**src/rtl/intexp.sv**
```systemverilog
// Sequential integer expander: sign-extends a narrow signed value and shifts it
// left one bit per cycle, clamping to the wide signed range on overflow.
module intexp #(
    parameter int unsigned IN_LEN    = 32,
    parameter int unsigned OUT_LEN   = 64,
    parameter int unsigned SHIFT_WID = 6
) (
    input  logic                      clk,
    input  logic                      rst,
    input  logic                      arm,
    input  logic signed [IN_LEN-1:0]  inp,
    input  logic [SHIFT_WID-1:0]      shift,
    output logic signed [OUT_LEN-1:0] outp,
    output logic                      finished,
    output logic                      saturated
);

    typedef enum logic [1:0] {
        WAIT,
        SHIFTING,
        DONE
    } state_e;

    localparam logic [OUT_LEN-1:0] MAX_POS = {1'b0, {(OUT_LEN-1){1'b1}}};
    localparam logic [OUT_LEN-1:0] MAX_NEG = {1'b1, {(OUT_LEN-1){1'b0}}};

    state_e               state_q, state_d;
    logic [OUT_LEN-1:0]   acc_q, acc_d;
    logic [SHIFT_WID-1:0] cnt_q, cnt_d;
    logic [OUT_LEN-1:0]   outp_q, outp_d;
    logic                 sat_q, sat_d;

    always_comb begin
        state_d = state_q;
        acc_d   = acc_q;
        cnt_d   = cnt_q;
        outp_d  = outp_q;
        sat_d   = sat_q;
        case (state_q)
            WAIT: begin
                if (arm) begin
                    acc_d   = {{(OUT_LEN-IN_LEN){inp[IN_LEN-1]}}, inp};
                    cnt_d   = shift;
                    sat_d   = 1'b0;
                    state_d = SHIFTING;
                end
            end
            SHIFTING: begin
                if (cnt_q == '0) begin
                    outp_d  = acc_q;
                    state_d = DONE;
                end else if (acc_q[OUT_LEN-1] == acc_q[OUT_LEN-2]) begin
                    // Top two bits equal: one more left shift keeps the sign.
                    acc_d = {acc_q[OUT_LEN-2:0], 1'b0};
                    cnt_d = cnt_q - SHIFT_WID'(1);
                end else begin
                    acc_d   = acc_q[OUT_LEN-1] ? MAX_NEG : MAX_POS;
                    outp_d  = acc_q[OUT_LEN-1] ? MAX_NEG : MAX_POS;
                    sat_d   = 1'b1;
                    state_d = DONE;
                end
            end
            DONE: begin
                if (!arm) begin
                    state_d = WAIT;
                end
            end
            default: state_d = WAIT;
        endcase
    end

    always_ff @(posedge clk) begin
        if (rst) begin
            state_q <= WAIT;
            acc_q   <= '0;
            cnt_q   <= '0;
            outp_q  <= '0;
            sat_q   <= 1'b0;
        end else begin
            state_q <= state_d;
            acc_q   <= acc_d;
            cnt_q   <= cnt_d;
            outp_q  <= outp_d;
            sat_q   <= sat_d;
        end
    end

    assign outp      = outp_q;
    assign finished  = (state_q == DONE);
    assign saturated = sat_q;

endmodule

```
**config.mk**
```make
export PLATFORM = ihp-sg13g2
export DESIGN_NAME = intexp
export DESIGN_NICKNAME = d
export VERILOG_FILES = /design/src/rtl/intexp.sv
export SDC_FILE = /design/constraint.sdc
export NUM_CORES = 1
export LEC_CHECK = 0
export ABC_AREA = 1
export BUFFER_PORTS_ARGS = -buffer_cell sg13g2_buf_2
export CORE_MARGIN = 20
export CORE_UTILIZATION = 40
export CTS_CLUSTER_SIZE = 6
export DETAILED_ROUTE_END_ITERATION = 6
export GPL_TIMING_DRIVEN = 0
export SYNTH_ARGS = -nofsm -noshare
export SYNTH_HDL_FRONTEND = slang
export SYNTH_SLANG_ARGS = --single-unit
export TNS_END_PERCENT = 1
```
**constraint.sdc**
```tcl
create_clock -name clk -period 1.2 [get_ports clk]
set_clock_uncertainty 0.05 [all_clocks]
set_input_delay 0.24 -clock clk [delete_from_list [all_inputs] [get_ports clk]]
set_output_delay 0.24 -clock clk [all_outputs]
set_load 0.1 [all_outputs]
```
# After elaboration in Yosys (flattened, before gate mapping)
# Cells that the tools add are included.
[word_totals]
output_inout_bits = 66
elab_cells = 44
register_bits = 137
[op_classes]
n_eq_ne = 10
mux = 20
add_sub_neg = 1
reduce_logical = 8
[op_table]
columns = ["op", "n"]
rows = [
  ["two-way mux 64 bit", 6],
  ["case mux 64 bit (2 select lines)", 1],
  ["two-way mux 6 bit", 3],
  ["!= test 2 bit, second input constant", 6],
  ["case mux 6 bit (2 select lines)", 1],
  ["two-way mux 2 bit", 4],
  ["AND reduction 4 bit", 2],
  ["zero test 6 bit", 1],
  ["case mux 2 bit (3 select lines)", 1],
  ["AND reduction 3 bit", 2],
  ["subtractor 6 x 1 -> 6 bit, second input constant", 1],
  ["two-way mux 1 bit", 3],
  ["!= test 3 bit, second input constant", 1],
  ["== test 2 x 1 -> 1 bit, second input constant", 1],
  ["== test 2 bit, second input constant", 1],
  ["zero test 2 bit", 1],
  ["case mux 1 bit (2 select lines)", 1],
  ["AND reduction 2 bit", 1],
  ["nonzero test 2 bit", 1],
  ["== test 1 bit", 1],
]

# Logic depth before layout (Yosys ltp)
# Gate-level depths: netlist (run 1).
[depth]
word_depth = 4
depth_mapped = 12
ltp_nobuf = 9

# Worst setup path after synthesis (run 1)
# OpenSTA, ideal clock, no wires.
[synth_path]
path_type = "reg-to-reg"
startpoint = "register state_q[1]"
endpoint = "register state_q[1]"
t_arrival_ns = 1.080
stages_incl_launch_ff = 5
setup_slack_ns = -0.055
setup_ns = 0.125
period_less_slack_ns = 1.255
path_buffers = 0
path_cell_list = "dfrbpq_1 inv_2 nor2_1 nand2_1 a21oi_1"
[synth_between]
elab_chain_cells = 3
word_cells_on_any_way = 8
classes_between = "eq/ne: 5; mux: 1; reduce/logical: 2"
[synth_lines]
columns = ["element", "line", "rtl"]
rows = [
  ["start, declared", "27", "state_e state_q, state_d;"],
  ["start signal, assigned", "80", "state_q <= state_d;"],
  ["== test 2 bit *", "-", ""],
  ["net finished", "14", "output logic finished,"],
  ["!= test 2 bit (no line)", "-", ""],
  ["AND reduction 3 bit (no line)", "-", ""],
]
# The timed path passes the listed nets; every way through them passes the cells marked *.
# A chain may end at the register's enable or synchronous reset.

# Worst setup path in the final report (run 1)
[layout_path]
startpoint = "register state_q[1]"
endpoint = "register outp_q[62], in the netlist outp[62]"
[layout_between]
elab_chain_cells = 2
[layout_lines]
columns = ["element", "line", "rtl"]
rows = [
  ["== test 2 x 1 -> 1 bit", "39", "case (state_q)"],
  ["AND reduction 2 bit (no line)", "-", ""],
  ["end signal, assigned", "83", "outp_q <= outp_d;"],
  ["end, declared", "30", "logic [OUT_LEN-1:0] outp_q, outp_d;"],
]
# No other way between the ends.

==> impl_metrics.toml, run 1 <==
[logic_synthesis]
synth.avg_cell_area_um2 = 13.8
synth-seq-area-share_pct = 43.0
ys_ff_latch = 137
syn_inst = 1134
yosys.area.top_type = "dfrbpq_1"
yosys_warnings = 1
ys_types = 26
netlist_area_mm2 = 0.0156
yosys.area.top_type_share_pct = 43.0
synth_area_leaders = "dfrbpq_1, nand2_1, nor2b_1"

[critical_path]
critPathCaptureType = "register"
arrival_ps = 1570
r2r_start = "state_q[1]$_SDFFE_PP0P_"
start_kind = "register"
cp_data_required_time_ps = 1390
endpoint = "outp[62]$_SDFFE_PP0P_"
r2r_slack_ps = -170
critPathMaxFanout = 3
worstSetupPathType = "reg2reg"
r2r_cells = 14
worstReg2RegEnd = "outp[62]$_SDFFE_PP0P_"
crit_path_start = "state_q[1]$_SDFFE_PP0P_"

[drt]
via_per_inst = 4.90
antenna_left = 0
route.vias.total = 7614
finalWirelength_mm = 34.6
dr_wl_metal3_mm = 14.8
wl_metal4_um = 832
wire_per_inst_um = 22.3
drtIter0Drc = 383
dr.pass1.iters = 4
wl_metal2_mm = 19.0
drc = 0

[clock_tree]
ctsRootBufferMaster = "buf_8"
cts_buffers = 49
clockBufferDepth = 3
cts_tree = "done"
cts.sinks = 137
clkLatencyLatePin_ps = 370
htreeDepth = 5
cts.clk_slew.worst_paths_ps = 30

[place]
dp_slack_ps = -836
portBuffers = 106
hpwl_mm = 25.2
place.gp.congestion = 0.517

[timing]
setup_ws_ps = -173
worst_pin_slew_ps = 280
timing.final.crit_period_ps = 1370
hold_ws_ps = 92.7
final-hold-violation-count = 0
setup-violations-final = 133
slew_viol_final = 0
finalCritPeriodShare_pct = 114
drv_fanout = 1
fmax_mhz = 728
maxSlewHeadroom_pct = 88.8
grt_setup_unrepaired = "true"

[outcome]
violations = "max-fanout violations, negative setup slack"
status = "finished, violations left"

[final_layout]
area_growth_pct = 39.8
n_antenna_cell = 0
regArea_mm2 = 0.00672
fillCellCount = 2118
nets = 1587
drive_gt1_share_pct = 33.2
final_common_cell = "nand2_1"
final_cell_mix = "nand2_1, tiehi, dfrbpq_1"
multi_input_area_mm2 = 0.00721

[global_routing]
antenna_found_initial = 0
grt_pass1_vias = 7745
grt_max_degree = 17
gr-total-overflow = 0
grt_pass1_wl_mm = 52.9
track_usage_pct = 8.02

[pwr]
pwr_density_cell_mw_per_mm2 = 1010
total_power_mw = 22.0
ir_worst_vdd_mv = 40.3
total_leakage_power_nw = 1190

[floorplan]
start_util_pct = 41.1
die_h_um = 238
ios = 107
core_area_mm2 = 0.0380
chipWidth_um = 238
row_count = 51
die_area_mm2 = 0.0565
tapCellCount = 0

[flow_run]
drv_cap = 0

[min_path]
hp-class = "in2reg"
==> cells by family after synthesis <==
| logic type | share of synthesized area, % |
|---|---|
| flip-flops | 43.0 |
| AND/OR/NAND/NOR | 38.0 |
| other | 0.0465 |
| AO/OA/AOI/OAI | 6.42 |
| buffers and inverters | 12.4 |
| XOR/XNOR | 0.186 |
==> worst min-delay path by stage <==
| stage | start | to | slack (ps) | cells past startpoint |
|---|---|---|---|---|
| after floorplan | acc_q[19]$_SDFFE_PP0P_ | acc_q[19]$_SDFFE_PP0P_ | 240 | 2 |
| final | shift[0] | cnt_q[0]$_SDFFE_PP0P_ | 90 | 5 |
| after detailed placement | saturated$_SDFFE_PP0P_ | saturated$_SDFFE_PP0P_ | 230 | 2 |
| after global routing | shift[0] | cnt_q[0]$_SDFFE_PP0P_ | 100 | 5 |
| after global placement | saturated$_SDFFE_PP0P_ | saturated$_SDFFE_PP0P_ | 240 | 2 |
| after CTS | shift[0] | cnt_q[0]$_SDFFE_PP0P_ | 70 | 5 |
==> sequential cells by signal (all words and copies together), names as in the netlist <==
name / count
acc_q: 64
outp: 64
cnt_q: 6
state_q: 2
saturated: 1
==> cells in the mapped netlist <==
cell,count
a21oi_1,48
a21oi_2,21
and2_1,2
buf_1,14
buf_16,6
buf_2,16
buf_4,14
buf_8,26
dfrbpq_1,137
inv_1,107
inv_2,2
nand2_1,285
nand2_2,66
nand2b_1,5
nand3_1,7
nand4_1,2
nor2_1,146
nor2_2,60
nor2b_1,125
nor2b_2,6
nor3_1,5
nor3_2,2
o21ai_1,29
tiehi,1
xnor2_1,1
xor2_1,1
==> what timing repair did <==
| item | 4_1_cts | 5_1_grt |
|---|---|---|
| gates resized for setup | 207 | 66 |
| endpoints found under the setup margin | 137 | 138 |
| hold endpoints to repair | 3 | 0 |
| pin swaps | 17 | 17 |
| hold buffers | 2 | 0 |
| setup buffers | 42 | 7 |
==> final cells by class <==
type                       count  share of cell area (%)
buffer                        76                    6.97
clock inverter                 9                   0.224
inverter                     109                    2.77
clock buffer                  49                    6.89
tie                          137                    4.55
multi-input combinational    811                    33.0
timing repair buffer         225                    14.8
sequential                   137                    30.8
==> through the flow <==
step	TNS (ps)	util (%)	cells	cell area, um2
2_1_floorplan	0	-	1270	16600
6_report	-16880	57.4	1553	21800
4_1_cts	-8850	56.3	1548	21400
3_5_place_dp	-80650	47.6	1447	18100
3_3_place_gp	-25160	46.2	1376	17600
5_1_grt	-27000	57.4	1553	21800
==> worst max-delay path, cell delays in order, from the launching register on <==
cell	delay (ps)
dfrbpq_2	180
inv_2	30
nand2_2	70
buf_2	100
nor2_2	70
buf_1	80
buf_1	70
buf_1	70
buf_1	70
buf_1	70
buf_2	70
buf_2	70
buf_2	70
o21ai_1	80
a21oi_1	90
==> routing by layer <==
metal | up-vias | share of wire [%] | GRT usage, %
Metal4 | 0 | 2.4 | 0.0458
Metal3 | 121 | 43 | 12.6
Metal5 | - | 0 | 0
Metal1 | 4208 | - | -
Metal2 | 3285 | 55 | 20.3
==> power by group <==
| part | internal [mW] | switching, mW |
|---|---|---|
| combinational | 3.90 | 4.54 |
| sequential | 7.48 | 0.408 |
| clock | 3.97 | 1.73 |
No activity file was read; power rests on OpenSTA's default activity.
==> inputs of run 2 (changes only) <==
Settings changed: CTS_BUF_LIST set to sg13g2_buf_4 sg13g2_buf_8, CTS_CLUSTER_DIAMETER set to 100.
==> impl_metrics.toml, run 2 (synthesis gave the netlist of run 1 again) <==
[place]
portBuffers = 106
dp_slack_ps = -836
hpwl_mm = 25.2
dpl.cell_count = 1447
place.gp.congestion = 0.517

[pwr]
pwr_density_cell_mw_per_mm2 = 972
total_leakage_power_nw = 1200
total_power_mw = 21.0
ir_worst_vdd_mv = 27.1

[drt]
top_layer = "Metal5"
drtIter0Drc = 383
wire_per_inst_um = 22.0
dr_wl_metal3_mm = 14.6
finalWirelength_mm = 34.0
via_per_inst = 4.90
drc = 0
wl_metal4_um = 720
dr.pass1.iters = 5
wl_metal2_mm = 18.6
route.vias.total = 7562
antenna_left = 0

[floorplan]
core_area_mm2 = 0.0380
start_util_pct = 41.1
die_area_mm2 = 0.0565
row_count = 51
tapCellCount = 0
ios = 107
chipWidth_um = 238
die_h_um = 238

[timing]
setup-violations-final = 136
setup_ws_ps = -171
hold_ws_ps = 58.4
worst_pin_slew_ps = 268
drv_fanout = 1
slew_viol_final = 0
timing.final.crit_period_ps = 1370
finalCritPeriodShare_pct = 114
maxSlewHeadroom_pct = 89.3
final-hold-violation-count = 0
grt_setup_unrepaired = "true"
finalSetupTns_ps = -11710
fmax_mhz = 730

[min_path]
hp-class = "in2reg"
whs_endpoint = "state_q[1]$_SDFFE_PP0P_"
min_path_cells = 2
hp-start = "rst"

[clock_tree]
htreeDepth = 5
cts_tree = "done"
cts_buffers = 49
ctsHoldBuffers = 0
ctsRootBufferMaster = "buf_8"
cts.clk_slew.worst_paths_ps = 30
clkLatencyLatePin_ps = 310
cts.sinks = 137
clockBufferDepth = 3

[final_layout]
final_cell_mix = "nand2_1, tiehi, buf_2"
area_growth_pct = 38.0
nets = 1576
drive_gt1_share_pct = 35.9
multi_input_area_mm2 = 0.00736
stdcell_count = 1542
final_common_cell = "nand2_1"
n_antenna_cell = 0
regArea_mm2 = 0.00672
fillCellCount = 2166

[global_routing]
grt_max_degree = 17
antenna_found_initial = 0
grt_pass1_wl_mm = 52.1
grt_pass1_vias = 7670
track_usage_pct = 7.90
gr-total-overflow = 0

[outcome]
violations = "max-fanout violations, negative setup slack"
status = "finished, violations left"

[critical_path]
slowest_stage = "dfrbpq_2"
arrival_ps = 1510
start_kind = "register"
worstReg2RegEnd = "acc_q[7]$_SDFFE_PP0P_"
cp_data_required_time_ps = 1340
worstSetupPathType = "reg2reg"
cpLargestDelayFamily = "buffers and inverters"
crit_buf_inv = 6
crit_path_cell_trace = "xor2_1 -> buf_1 -> nor2_2 -> buf_8 -> buf_8 -> buf_8 -> buf_8 -> buf_4 -> a21oi_1 -> nand2_2 -> nand2_2 -> nor2_2"
r2r_slack_ps = -170
critPathCaptureType = "register"
cpMostUsedCell = "buf_8"
r2r_cells = 12
r2r_start = "acc_q[63]$_SDFFE_PP0P_"
crit_path_max_incr_delay_ps = 190
critPathMaxFanout = 8

[flow_run]
drv_cap = 0
-- run 2: changes by cell type in the layout (fill, tap and decap cells not counted), moves of 3 or more --
cell,delta
nor2_2,+6
a21oi_2,+4
nor2b_1,-7
buf_4,-3
buf_8,+16
nor2b_2,+7
buf_16,-15
nand2_2,+22
nor2_1,-6
nand2_1,-22
buf_1,-9
a21oi_1,-4
-- run 2: power by group --
group          switching, mW  internal, mW
Sequential             0.411          7.48
Clock                   1.55          3.01
Combinational           4.58          3.94
-- run 2: per-layer routing --
layer / GRT usage (%) / up-vias
Metal5: 0 / -
Metal2: 20.0 / 3253
Metal1: - / 4191
Metal3: 12.4 / 116
Metal4: 0.0458 / 2
-- run 2: stage by stage --
step | cell area, um2 | utilization, %
final | 21600 | 56.7
after global routing | 21600 | 56.7
after CTS | 21000 | 55.2
after detailed placement | 18100 | 47.6
after global placement | 17600 | 46.2
after floorplan | 16600 | -
-- run 2: area by class of cell --
type	count	share of cell area [%]
Tie cell	137	4.61
Buffer	76	7.20
Inverter	109	2.79
Clock inverter	9	0.227
Multi-Input combinational cell	811	34.1
Sequential cell	137	31.2
Clock buffer	49	5.36
Timing Repair Buffer	214	14.5
-- run 2: what timing repair did --
action,CTS,global route
endpoints found under the setup margin,136,138
pin swaps,14,14
gates resized for setup,220,97
setup buffers,35,6
hold endpoints to repair,0,0
-- run 2: how the worst max path moves through the flow --
| stage | start | endpoint | slack (ps) | depth (start not counted) |
|---|---|---|---|---|
| finish | acc_q[63]$_SDFFE_PP0P_ | acc_q[7]$_SDFFE_PP0P_ | -170 | 12 |
| global route | acc_q[63]$_SDFFE_PP0P_ | acc_q[17]$_SDFFE_PP0P_ | -240 | 12 |
| CTS | cnt_q[1]$_SDFFE_PP0P_ | acc_q[55]$_SDFFE_PP0P_ | -130 | 13 |
| detailed placement | arm | acc_q[5]$_SDFFE_PP0P_ | -840 | 12 |
| global placement | rst | outp[63]$_SDFFE_PP0P_ | -380 | 6 |
| floorplan | cnt_q[0]$_SDFFE_PP0P_ | acc_q[24]$_SDFFE_PP0P_ | 30 | 10 |
==> inputs of run 3 (changes only) <==
Settings changed: PLACE_DENSITY set to 0.69.
==> impl_metrics.toml, run 3 (synthesis gave the netlist of run 1 again) <==
[outcome]
status = "finished, violations left"
violations = "max-fanout violations, negative setup slack"

[critical_path]
start_kind = "register"
critPathMaxFanout = 8
critPathCaptureType = "register"
cp_data_required_time_ps = 1330
arrival_ps = 1480
worstSetupPathType = "reg2reg"

[clock_tree]
clkLatencyLatePin_ps = 310
cts_tree = "done"
clockBufferDepth = 3
cts_buffers = 49
ctsRootBufferMaster = "buf_8"
htreeDepth = 5
ctsHoldBuffers = 0
cts.clk_slew.worst_paths_ps = 20
cts.sinks = 137

[floorplan]
die_h_um = 238
chipWidth_um = 238
row_count = 51
ios = 107
tapCellCount = 0
start_util_pct = 41.1
die_area_mm2 = 0.0565
core_area_mm2 = 0.0380

[timing]
timing.final.crit_period_ps = 1350
grt_setup_unrepaired = "true"
final-hold-violation-count = 0
setup_ws_ps = -151
setup-violations-final = 132
finalSetupTns_ps = -13460
maxSlewHeadroom_pct = 88.9
slew_viol_final = 0
finalCritPeriodShare_pct = 113
fmax_mhz = 740
worst_pin_slew_ps = 278
hold_ws_ps = 66.1
drv_fanout = 1

[drt]
wire_per_inst_um = 21.7
drc = 0
finalWirelength_mm = 33.1
antenna_left = 0
drtIter0Drc = 325
route.vias.total = 7526
dr.pass1.iters = 4
via_per_inst = 4.92

[place]
place.gp.congestion = 0.515
placed_cell_area_mm2 = 0.0181
dp_slack_ps = -836
hpwl_mm = 25.2
portBuffers = 106

[min_path]
hp-class = "in2reg"

[global_routing]
track_usage_pct = 7.71
antenna_found_initial = 0
grt_pass1_wl_mm = 50.9
grt_pass1_vias = 7590
grt_max_degree = 17
gr-total-overflow = 0

[final_layout]
nets = 1563
final_cell_mix = "nand2_1, tiehi, dfrbpq_1"
n_antenna_cell = 0
area_growth_pct = 35.5
fin_area_mm2 = 0.0212
final_common_cell = "nand2_1"
drive_gt1_share_pct = 33.3
final_util_pct = 55.6

[pwr]
pwr_density_cell_mw_per_mm2 = 977
total_leakage_power_nw = 1220
ir_worst_vdd_mv = 40.2

[flow_run]
drv_cap = 0
==> run 3: changes by cell type in the layout (fill, tap and decap cells not counted), moves of 6 or more <==
cell / delta
nor2b_2: -10
nand2_2: -19
nand2_1: +19
nor2b_1: +10
buf_4: +8
buf_1: -6
buf_2: -7
==> run 3: final timing paths <==
check | from | end | slack, ps | cells after the start
max | cnt_q[2]$_SDFFE_PP0P_ | acc_q[61]$_SDFFE_PP0P_ | -150 | 13
min reg2reg | acc_q[23]$_SDFFE_PP0P_ | acc_q[23]$_SDFFE_PP0P_ | 250 | 2
min | rst | state_q[1]$_SDFFE_PP0P_ | 70 | 2
max reg2reg | cnt_q[2]$_SDFFE_PP0P_ | acc_q[61]$_SDFFE_PP0P_ | -150 | 13
==> run 3: power breakdown <==
| group | switching (mW) | internal, mW |
|---|---|---|
| clock | 1.56 | 3.01 |
| sequential | 0.406 | 7.48 |
| combinational | 4.47 | 3.76 |
| total | 6.44 | 14.2 |
==> run 3: worst max-delay path: stages, from the launching register on <==
cell and delay [ps]:
dfrbpq_2 190, nor3_2 110, nand4_1 120, buf_4 120, nand2_2 30, nand2_2 60
buf_8 90, buf_16 70, buf_16 80, buf_16 80, buf_16 80, nand2_2 40
nand2_2 50, nor2_2 50
==> run 3: final cells by class <==
cell class | count | area [um2]
clock buffer | 49 | 1160
tie | 137 | 994
timing repair buffer | 201 | 2870
inverter | 109 | 602
fill | 2157 | 16900
sequential | 137 | 6720
multi-input combinational | 811 | 7200
buffer | 76 | 1560
clock inverter | 9 | 49.0
==> run 3: what timing repair did <==
item / 4_1_cts / 5_1_grt
setup buffers: 11 / 13
resized for setup: 199 / 63
endpoints found under the setup margin: 136 / 137
gates cloned: 0 / 0
pin swaps: 7 / 10
==> run 3: per-layer routing <==
metal	vias up	wire, um	part of all wire [%]	GRT usage, %
Metal1	4167	-	-	-
Metal2	3220	17900	54	19.2
Metal3	137	14300	43	12.4
Metal4	2	891	2.7	0
Metal5	-	12	0.036	0
==> run 3: metrics by stage <==
| stage | power [mW] | instances |
|---|---|---|
| CTS | 20.4 | 1516 |
| floorplan | 13.0 | 1270 |
| global placement | 14.2 | 1376 |
| global route | 21.7 | 1529 |
| detailed placement | 14.6 | 1447 |
| finish | 20.7 | 1529 |
